--- config.mk ---
export PLATFORM = asap7
export DESIGN_NAME = stopwatch_disp_scan
export DESIGN_NICKNAME = d
export VERILOG_FILES = /design/src/rtl/stopwatch_disp_scan.sv
export SDC_FILE = /design/constraint.sdc
export NUM_CORES = 1
export LEC_CHECK = 0
export BUFFER_PORTS_ARGS = -buffer_cell BUFx2_ASAP7_75t_R
export CAP_MARGIN = 20
export CORE_UTILIZATION = 25
export CORNER = BC
export DETAILED_ROUTE_END_ITERATION = 8
export PLACE_DENSITY = 0.49
export SYNTH_ARGS = -nofsm -noshare
export SYNTH_HDL_FRONTEND = slang
export SYNTH_SLANG_ARGS = --single-unit
--- constraint.sdc ---
# times in ps, capacitances in fF
create_clock -name clk -period 260 [get_ports clk]
set_input_delay 0 -clock clk [delete_from_list [all_inputs] [get_ports clk]]
set_output_delay 0 -clock clk [all_outputs]
set_load 0.5 [all_outputs]
--- src/rtl/stopwatch_disp_scan.sv ---
// Multiplexed 6-digit common-anode 7-segment driver for the stopwatch BCD digits.
// Optional macro LEADING_ZERO_BLANK_EN blanks leading zero minute digits.
module stopwatch_disp_scan #(
  parameter int SCAN_DIV = 50000
) (
  input  logic       clk,
  input  logic       clr,
  input  logic       en,
  input  logic [3:0] mh,
  input  logic [3:0] ml,
  input  logic [3:0] sh,
  input  logic [3:0] sl,
  input  logic [3:0] msh,
  input  logic [3:0] msl,
  output logic [5:0] an,
  output logic [6:0] seg,
  output logic       dp
);

  localparam int CW = (SCAN_DIV > 1) ? $clog2(SCAN_DIV) : 1;
  localparam logic [CW-1:0] DIV_MAX = CW'(SCAN_DIV - 1);

  // Active-high segment pattern {g,f,e,d,c,b,a}; non-BCD codes render as a dash.
  function automatic logic [6:0] seg_decode(input logic [3:0] d);
    logic [6:0] p;
    case (d)
      4'd0:    p = 7'h3F;
      4'd1:    p = 7'h06;
      4'd2:    p = 7'h5B;
      4'd3:    p = 7'h4F;
      4'd4:    p = 7'h66;
      4'd5:    p = 7'h6D;
      4'd6:    p = 7'h7D;
      4'd7:    p = 7'h07;
      4'd8:    p = 7'h7F;
      4'd9:    p = 7'h6F;
      default: p = 7'h40;
    endcase
    return p;
  endfunction

  logic [CW-1:0] div_cnt_r;
  logic [2:0]    idx_r;
  logic [3:0]    shd_mh_r, shd_ml_r, shd_sh_r, shd_sl_r, shd_msh_r, shd_msl_r;
  logic          tick_s;
  logic [3:0]    digit_s;
  logic [5:0]    an_s;
  logic [6:0]    seg_s;
  logic          dp_s;
  logic          blank_s;

  assign tick_s = (div_cnt_r == DIV_MAX);

  // Per-digit dwell counter.
  always_ff @(posedge clk) begin
    if (clr) begin
      div_cnt_r <= '0;
    end else if (tick_s) begin
      div_cnt_r <= '0;
    end else begin
      div_cnt_r <= div_cnt_r + CW'(1);
    end
  end

  // Scan index and frame-boundary snapshot; shadow loads together with the wrap to digit 0.
  always_ff @(posedge clk) begin
    if (clr) begin
      idx_r     <= 3'd0;
      shd_mh_r  <= 4'd0;
      shd_ml_r  <= 4'd0;
      shd_sh_r  <= 4'd0;
      shd_sl_r  <= 4'd0;
      shd_msh_r <= 4'd0;
      shd_msl_r <= 4'd0;
    end else if (idx_r > 3'd5) begin
      idx_r <= 3'd0;
    end else if (tick_s && (idx_r == 3'd5)) begin
      idx_r     <= 3'd0;
      shd_mh_r  <= mh;
      shd_ml_r  <= ml;
      shd_sh_r  <= sh;
      shd_sl_r  <= sl;
      shd_msh_r <= msh;
      shd_msl_r <= msl;
    end else if (tick_s) begin
      idx_r <= idx_r + 3'd1;
    end else begin
      idx_r <= idx_r;
    end
  end

  // Digit and anode selection for the current scan position.
  always_comb begin
    digit_s = 4'd0;
    an_s    = 6'h3F;
    case (idx_r)
      3'd0: begin digit_s = shd_msl_r; an_s = 6'b111110; end
      3'd1: begin digit_s = shd_msh_r; an_s = 6'b111101; end
      3'd2: begin digit_s = shd_sl_r;  an_s = 6'b111011; end
      3'd3: begin digit_s = shd_sh_r;  an_s = 6'b110111; end
      3'd4: begin digit_s = shd_ml_r;  an_s = 6'b101111; end
      3'd5: begin digit_s = shd_mh_r;  an_s = 6'b011111; end
      default: begin digit_s = 4'd0; an_s = 6'h3F; end
    endcase
    if (!en) begin
      an_s = 6'h3F;
    end else begin
      an_s = an_s;
    end
  end

`ifdef LEADING_ZERO_BLANK_EN
  // Leading zero suppression on the minutes digits.
  always_comb begin
    blank_s = 1'b0;
    case (idx_r)
      3'd5:    blank_s = (shd_mh_r == 4'd0);
      3'd4:    blank_s = (shd_mh_r == 4'd0) && (shd_ml_r == 4'd0);
      default: blank_s = 1'b0;
    endcase
  end
`else
  assign blank_s = 1'b0;
`endif

  // Segment and decimal-point values; dp marks mm.ss.cc separators.
  always_comb begin
    seg_s = ~seg_decode(digit_s);
    dp_s  = ((idx_r == 3'd2) || (idx_r == 3'd4)) ? 1'b0 : 1'b1;
    if (blank_s || (idx_r > 3'd5)) begin
      seg_s = 7'h7F;
      dp_s  = 1'b1;
    end else begin
      seg_s = seg_s;
    end
  end

  // Registered pin drivers.
  always_ff @(posedge clk) begin
    if (clr) begin
      an  <= 6'h3F;
      seg <= 7'h7F;
      dp  <= 1'b1;
    end else begin
      an  <= an_s;
      seg <= seg_s;
      dp  <= dp_s;
    end
  end

endmodule

==> results.toml, run 1 <==
[timing]
fin_crit_sh_pct = 89.6
fmax_mhz = 4290
period_needed_ps = 233
finalSetupViolCount = 0
tns_ps = 0
hold_viol_final = 0
slew_viol_final = 0
rsz0062_at_grt = "no"
slew_headroom_pct = 68.5
worst_slew_pin_slew_ps = 101
setup_ws_ps = 27.1
finalClockSkew_ps = 3.30

[cts]
cts.htree.levels = 3
cts_tree = "built"
clk_latency_ps = 46
cts_root_buf = "BUFx4"
clockBufferDepth = 2
cts_buffers = 9
cts_num_sinks = 57
path_clk_slew_ps = 15

[flow_run]
drv_cap = 0

[place]
place_worst_setup_slack_ps = 37.9
dpl.hpwl_um = 572
dp_cells = 442
place_congestion = 0.522
portBuffers = 40

[setup_path]
cp.required_ps = 298
crit_buf_inv = 2
crit_slowest_cell = "DFFHQNx1"
arrival_ps = 271
reg2reg_slack_ps = 27
path_class = "flop to flop"
cp_max_fo = 21
cpPeakStageDelay_ps = 49
path_common_cell = "AND3x1"
critPathTopFamily = "simple AND/OR/NAND/NOR gates"
startpoint_type = "flop"
critPathCaptureType = "flop"
crit_chain = "OR3x1, NOR2x1, AND4x1, AND3x1, BUFx6f, AND3x1, BUFx2, AO21x1"

[yosys]
syn_avg_cell_area_um2 = 0.127
synthFlopType = "DFFHQNx1"
synth-async-reset-ratio_pct = 0
synth.area.top_cells = "DFFHQNx1, AND3x1, AO21x1"
synth_seq_area_share_pct = 41.2
synth.distinct_cells = 33
synth_top_area_share_pct = 41.2
synth_top_cell_by_area = "DFFHQNx1"
syn-instance-count = 318
netlist_area_um2 = 40.3
yosys-top-cells-count = "DFFHQNx1, AND3x1, AO21x1"
ys_ff_latch = 57
yosysWarnings = 1
yosysMostFrequentCell = "DFFHQNx1"
synth_nets = 345

[power_and_ir_drop]
ir_drop_mv = 4.60
power_density_mw_per_mm2 = 14800
p_leak_uw = 0.0361

[floorplanning]
start_util_pct = 25.7
core_area_um2 = 157
num_io_pins = 41
dieWidth_um = 14.7
die_area_um2 = 216
die_h_um = 14.7
rows = 46

[detailed_routing]
wl_um = 791
vias = 3025
wl_per_cell_um = 1.49
dr.pass1.iters = 2
drc_errors = 0
via_per_inst = 5.69
ant_nets = 0
drtIter0Drc = 67

[grt]
grt_max_degree = 28
overflow = 0
grt.total_usage_pct = 4.71
grt_pass1_vias = 2936
grt_pass1_wl_mm = 1.29

[finish]
antenna_cells = 0
finalNetCount = 462
final_core_util_pct = 34.1
multi_input_area_um2 = 21.1
drive_above_1_share_pct = 42.3
nFillCells = 764
register_area_um2 = 16.6
syn_to_final_growth_pct = 32.8
final_cell_count_no_fill = 532

[outcome]
status = "completed"

[worst_hold_path]
holdCritPathClass = "input port to flop"
logic make-up (layout without fill, tap and decap cells):
family | count (synthesis) | after routing | synth area share [%]
compound gates | 62 | 62 | 16.5
xor+xnor | 5 | 5 | 2.02
buf+inv | 43 | 165 | 6.40
flops | 57 | 57 | 41.2
simple gates | 151 | 151 | 33.9
power breakdown:
| group | switching [µW] | internal (µW) |
|---|---|---|
| sequential | 2.53 | 332 |
| clock | 129 | 280 |
| combinational | 19.0 | 28.6 |
| total | 150 | 640 |
stage by stage:
| stage | total power [µW] | hold slack, ps | instance area, µm² |
|---|---|---|---|
| detailed placement | 378 | 23.4 | 45.4 |
| global route | 810 | 3.47 | 53.6 |
| CTS | 797 | 3.47 | 53.6 |
| floorplan | 365 | 11.3 | 40.3 |
| global placement | 378 | 23.7 | 45.4 |
| finish | 791 | 4.76 | 53.6 |
per-layer routing:
| layer | track usage, % | up-vias | routed length, µm |
|---|---|---|---|
| M7 | 0 | - | 0 |
| M6 | 0 | 0 | 0 |
| M5 | 1.80 | 0 | 24 |
| M4 | 1.82 | 27 | 51 |
| M3 | 8.81 | 100 | 360 |
| M2 | 10.6 | 1585 | 355 |
| M1 | - | 1313 | - |
cells in the final DEF (no fill, tap or decap), drive strengths merged:
| master | instances |
|---|---|
| INV | 25 |
| OR3 | 23 |
| OA22 | 3 |
| NAND2 | 26 |
| AO21 | 35 |
| XOR2 | 1 |
| OAI22 | 1 |
| AOI221 | 1 |
| DFFHQN | 57 |
| OR5 | 2 |
| AND4 | 7 |
| OR2 | 10 |
| OAI21 | 5 |
| BUF | 140 |
| AO211 | 1 |
| OR4 | 1 |
| OA211 | 4 |
| OA21 | 5 |
| NOR2 | 28 |
| AO221 | 3 |
| XNOR2 | 4 |
| AND2 | 12 |
| AND3 | 42 |
| OA31 | 1 |
| AOI21 | 3 |
state kept, by name (all words and copies together) (netlist names):
signal and cells:
idx_r 3, div_cnt_r 16, shd_msh_r 4, shd_sl_r 4, seg 7, shd_msl_r 4
shd_ml_r 4, shd_mh_r 4, shd_sh_r 4, an 6, dp 1
worst reg2reg max path, delay by kind of cell, from the launching register on:
kind	cells	stage delay (ps)
compound gates	1	11
simple gates	5	132
flops	1	49
buf+inv	2	34
area by class of cell:
| type | count | area share (%) |
|---|---|---|
| Clock buffer | 16 | 5.09 |
| Inverter | 25 | 2.04 |
| Multi-Input combinational cell | 218 | 39.5 |
| Sequential cell | 57 | 31.0 |
| Tap cell | 92 | 5.01 |
| Timing Repair Buffer | 124 | 17.4 |
repair_timing:
item | in CTS | in global routing
setup buffers | 0 | 0
gates resized for setup | 0 | 0
endpoints found under the hold margin | 28 | 0
hold buffers | 74 | 0
path summary, 6_finish.rpt:
kind,start,to,depth (start not counted)
worst max-delay path,div_cnt_r[0]$_SDFF_PP0_,shd_sl_r[1]$_SDFFE_PP0P_,8
worst min-delay path,en,an[2]$_SDFF_PP1_,5
worst max register to register,div_cnt_r[0]$_SDFF_PP0_,shd_sl_r[1]$_SDFFE_PP0P_,8
worst min register to register,div_cnt_r[14]$_SDFF_PP0_,div_cnt_r[14]$_SDFF_PP0_,2
Power figures use the tool's default switching activity.
==> inputs of run 2 (changes only) <==
--- a/config.mk
+++ b/config.mk
@@ -10,6 +10,7 @@
 export CORE_UTILIZATION = 25
 export CORNER = BC
 export DETAILED_ROUTE_END_ITERATION = 8
+export MAX_ROUTING_LAYER = M5
 export PLACE_DENSITY = 0.49
 export SYNTH_ARGS = -nofsm -noshare
 export SYNTH_HDL_FRONTEND = slang
==> results.toml, run 2 (synthesis gave the netlist of run 1 again) <==
[cts]
hold_buffers = 72
cts_num_sinks = 57
cts_setup_buffers = 0
cts_buffers = 9
cts.htree.levels = 3
clockBufferDepth = 2
post_cts_resized = 0
cts_root_buf = "BUFx4"
path_clk_slew_ps = 14
cts_tree = "built"
clk_latency_ps = 45

[finish]
finalNetCount = 461
drive_above_1_share_pct = 42.0
antenna_cells = 0
layout_commonest_cell = "BUFx2"
nFillCells = 803
top_register = "div_cnt_r"
syn_to_final_growth_pct = 30.2
reg.largest.list = "div_cnt_r (16), seg (7), an (6)"
largest_reg_flops = 16
most-common-layout-cells = "BUFx2, DFFHQNx1, AND3x1"

[setup_path]
crit_slowest_cell = "DFFHQNx1"
crit_buf_inv = 2
reg2reg_slack_ps = 33
cp.required_ps = 297
arrival_ps = 264
critPathCaptureType = "flop"
cpPeakStageDelay_ps = 48
path_common_cell = "AND3x1"
path_class = "flop to flop"
crit_chain = "OR3x1, NOR2x1, AND4x1, AND3x1, BUFx6f, AND3x1, BUFx2, AO21x1"
critPathTopFamily = "simple AND/OR/NAND/NOR gates"
cp_max_fo = 21
startpoint_type = "flop"

[worst_hold_path]
holdCritPathClass = "input port to flop"

[timing]
finalSetupViolCount = 0
hold_viol_final = 0
finalClockSkew_ps = 2.68
period_needed_ps = 227
worst_slew_pin_slew_ps = 99.0
rsz0062_at_grt = "no"
fin_hold_ws_ps = 2.34
setup_ws_ps = 33.5
slew_headroom_pct = 69.1
tns_ps = 0
fmax_mhz = 4410
slew_viol_final = 0
fin_crit_sh_pct = 87.1

[detailed_routing]
wl_per_cell_um = 1.50
ant_nets = 0
drtIter0Drc = 55
vias = 2992
drc_errors = 0
dr.pass1.iters = 4
wl_um = 797
via_per_inst = 5.65

[place]
portBuffers = 40
place_congestion = 0.556
place_worst_setup_slack_ps = 38.0
dpl.hpwl_um = 574

[power_and_ir_drop]
clock_power_share_pct = 42.3
p_leak_uw = 0.0349
power_frac_seq_pct = 50.5
p_switching_uw = 143
ir_drop_mv = 2.86
p_int_uw = 520
p_comb_share_pct = 7.2
sw_frac_of_total_pct = 21.6
power_density_mw_per_mm2 = 12600

[floorplanning]
dieWidth_um = 14.7
start_util_pct = 25.7
die_h_um = 14.7
core_area_um2 = 157
die_area_um2 = 216
num_io_pins = 41
rows = 46

[grt]
grt.total_usage_pct = 6.23
grt.m3_usage_pct = 9.05
overflow = 0
grt_pass1_wl_mm = 1.32
grt_pass1_vias = 2990
use_m4_pct = 1.43
top_usage_layer = "M2"
groute.layer.m2.usage_pct = 11.0
grt_max_degree = 28

[outcome]
status = "completed"

[flow_run]
drv_cap = 0
run 2: changes by cell type in the layout (fill, tap and decap cells not counted), sizes merged:
cell / previous run / this run
BUF: 140 / 137
INV: 25 / 26
run 2: power groups by stage:
stage	Sequential, µW	Combinational (µW)	Clock, µW
floorplan	346	19.2	0
global placement	346	31.7	0
detailed placement	346	31.8	0
CTS	335	48.1	285
global route	335	50.6	295
finish	335	48.0	280
run 2: cell type report:
class	instances	area [µm²]	area share, %
Tap cell	92	2.68	5.11
Clock inverter	1	0.0729	0.139
Timing Repair Buffer	123	9.23	17.6
Multi-Input combinational cell	218	21.1	40.2
Inverter	25	1.09	2.08
Clock buffer	14	1.69	3.22
Sequential cell	57	16.6	31.6
run 2: path summary, 6_finish.rpt:
path,from,endpoint,cells after the start
worst max-delay path,div_cnt_r[0]$_SDFF_PP0_,shd_sl_r[1]$_SDFFE_PP0P_,8
worst min register to register,div_cnt_r[12]$_SDFF_PP0_,div_cnt_r[12]$_SDFF_PP0_,2
worst max register to register,div_cnt_r[0]$_SDFF_PP0_,shd_sl_r[1]$_SDFFE_PP0P_,8
worst min-delay path,msl[1],shd_msl_r[1]$_SDFFE_PP0P_,5
run 2: metrics by stage:
stage	util [%]	total power [µW]	cell area, µm²	std cells
after floorplan	-	365	40.3	318
after global placement	29.0	378	45.4	442
after detailed placement	29.0	378	45.4	442
after CTS	33.4	668	52.5	529
after global routing	33.5	681	52.5	530
final	33.5	663	52.5	530
run 2: worst reg2reg max path, stage by stage, from the launching register on:
cell and delay, ps:
DFFHQNx1 48, OR3x1 34, NOR2x1 12, AND4x1 26
AND3x1 28, BUFx6f 22, AND3x1 23, BUFx2 14
AO21x1 11
run 2: routing by layer:
| metal | vias up | wire length (µm) |
|---|---|---|
| M7 | - | 0 |
| M6 | 0 | 0 |
| M5 | 0 | 29 |
| M4 | 29 | 38 |
| M3 | 84 | 364 |
| M2 | 1569 | 364 |
| M1 | 1310 | - |
==> inputs of run 3 (changes only) <==
--- a/config.mk
+++ b/config.mk
@@ -10,6 +10,7 @@
 export CORE_UTILIZATION = 25
 export CORNER = BC
 export DETAILED_ROUTE_END_ITERATION = 8
+export GPL_TIMING_DRIVEN = 0
 export MAX_ROUTING_LAYER = M5
 export PLACE_DENSITY = 0.49
 export SYNTH_ARGS = -nofsm -noshare
==> results.toml, run 3 (synthesis gave the netlist of run 1 again) <==
[outcome]
status = "completed"

[cts]
path_clk_slew_ps = 17
cts_num_sinks = 57
cts_setup_buffers = 0
clk_latency_ps = 47
cts_buffers = 9
cts_root_buf = "BUFx4"
clockBufferDepth = 2
cts_tree = "built"
cts.htree.levels = 3

[detailed_routing]
ant_nets = 0
wl_per_cell_um = 1.52
via_per_inst = 5.69
drc_errors = 0
vias = 3103
drtIter0Drc = 39
dr.pass1.iters = 3
wl_um = 830

[power_and_ir_drop]
power_frac_seq_pct = 43.0
power_uw = 777
power_density_mw_per_mm2 = 14300
p_switching_uw = 164
clock_power_share_pct = 50.6
sw_frac_of_total_pct = 21.2
ir_drop_mv = 4.58
p_leak_uw = 0.0365
p_comb_share_pct = 6.3
p_int_uw = 613

[setup_path]
path_class = "flop to flop"
crit_slowest_cell = "DFFHQNx2"
crit_buf_inv = 3
cp.required_ps = 299
arrival_ps = 290
cp_max_fo = 10
critPathCaptureType = "flop"
critPathTopFamily = "simple AND/OR/NAND/NOR gates"
startpoint_type = "flop"
cpPeakStageDelay_ps = 50
crit_chain = "OR3x1, NOR2x1, AND4x1, AND3x1, BUFx3, AND3x1, BUFx2, AO21x1, BUFx2"

[grt]
grt_max_degree = 12
overflow = 0
grt_pass1_wl_mm = 1.35
grt_pass1_vias = 3042
grt.total_usage_pct = 6.51

[finish]
final_cell_count_no_fill = 545
most-common-layout-cells = "BUFx2, DFFHQNx1, AND3x1"
antenna_cells = 0
finalNetCount = 475
syn_to_final_growth_pct = 34.6
drive_above_1_share_pct = 44.2
reg.largest.list = "div_cnt_r (16), seg (7), an (6)"
layout_commonest_cell = "BUFx2"
largest_reg_flops = 16
nFillCells = 796
top_register = "div_cnt_r"

[floorplanning]
core_area_um2 = 157
rows = 46
start_util_pct = 25.7
die_h_um = 14.7
num_io_pins = 41
dieWidth_um = 14.7
die_area_um2 = 216

[place]
portBuffers = 39
place_congestion = 0.554
dp_cells = 449
dpl.hpwl_um = 604
place_worst_setup_slack_ps = 31.2

[timing]
period_needed_ps = 251
fin_crit_sh_pct = 96.7
hold_viol_final = 0
finalClockSkew_ps = 3.15
rsz0062_at_grt = "no"
tns_ps = 0
setup_ws_ps = 8.59
worst_slew_pin_slew_ps = 55.9
finalSetupViolCount = 0
fmax_mhz = 3980
slew_viol_final = 0
slew_headroom_pct = 82.5

[worst_hold_path]
holdCritPathClass = "input port to flop"

[flow_run]
drv_cap = 0
run 3: changes by cell type in the layout (fill, tap and decap cells not counted), sizes merged:
cell,before,now
INV,26,28
BUF,137,150
run 3: power by group through the flow:
stage | sequential (µW) | combinational [µW] | clock, µW
global route | 334 | 51.7 | 407
global placement | 346 | 32.8 | 0
finish | 334 | 49.2 | 394
CTS | 334 | 49.6 | 397
detailed placement | 346 | 33.0 | 0
floorplan | 346 | 19.2 | 0
run 3: area by class of cell:
type	count	area (µm²)	area share, %
sequential	57	16.6	30.6
inverter	25	1.09	2.01
timing repair buffer	119	8.68	16.0
clock inverter	3	0.248	0.456
clock buffer	13	2.35	4.32
tap	92	2.68	4.94
multi-input combinational	218	21.1	38.9
buffer	18	1.49	2.74
run 3: per-layer routing:
metal	up-vias	global-route usage, %	routed length (µm)
M7	-	-	0
M6	0	-	0
M5	0	2.29	37
M4	29	1.95	51
M3	111	9.10	371
M2	1623	11.3	370
M1	1340	-	-
run 3: final timing paths:
| check | depth (start not counted) | slack, ps | end | startpoint |
|---|---|---|---|---|
| worst max register to register | 9 | 9 | shd_ml_r[3]$_SDFFE_PP0P_ | div_cnt_r[0]$_SDFF_PP0_ |
| worst max-delay path | 9 | 9 | shd_ml_r[3]$_SDFFE_PP0P_ | div_cnt_r[0]$_SDFF_PP0_ |
| worst min register to register | 2 | 48 | div_cnt_r[14]$_SDFF_PP0_ | div_cnt_r[14]$_SDFF_PP0_ |
| worst min-delay path | 5 | 3 | an[2]$_SDFF_PP1_ | en |
run 3: timing repair:
item / CTS / global route
hold buffers: 80 / 0
resized for setup: 0 / 1
setup endpoints to repair: 0 / 1
endpoints found under the hold margin: 33 / 0
run 3: through the flow:
step | hold slack, ps | utilization (%) | cell area (µm²)
final | 3.12 | 34.6 | 54.3
after detailed placement | 23.3 | 29.2 | 45.9
after global placement | 23.5 | 29.2 | 45.9
after floorplan | 11.3 | - | 40.3
after global routing | 1.59 | 34.6 | 54.3
after CTS | 2.05 | 34.6 | 54.3
run 3: worst register-to-register path, stage by stage (launching register included):
cell	delay (ps)
DFFHQNx2	50
OR3x1	33
NOR2x1	13
AND4x1	27
AND3x1	35
BUFx3	28
AND3x1	21
BUFx2	13
AO21x1	11
BUFx2	13
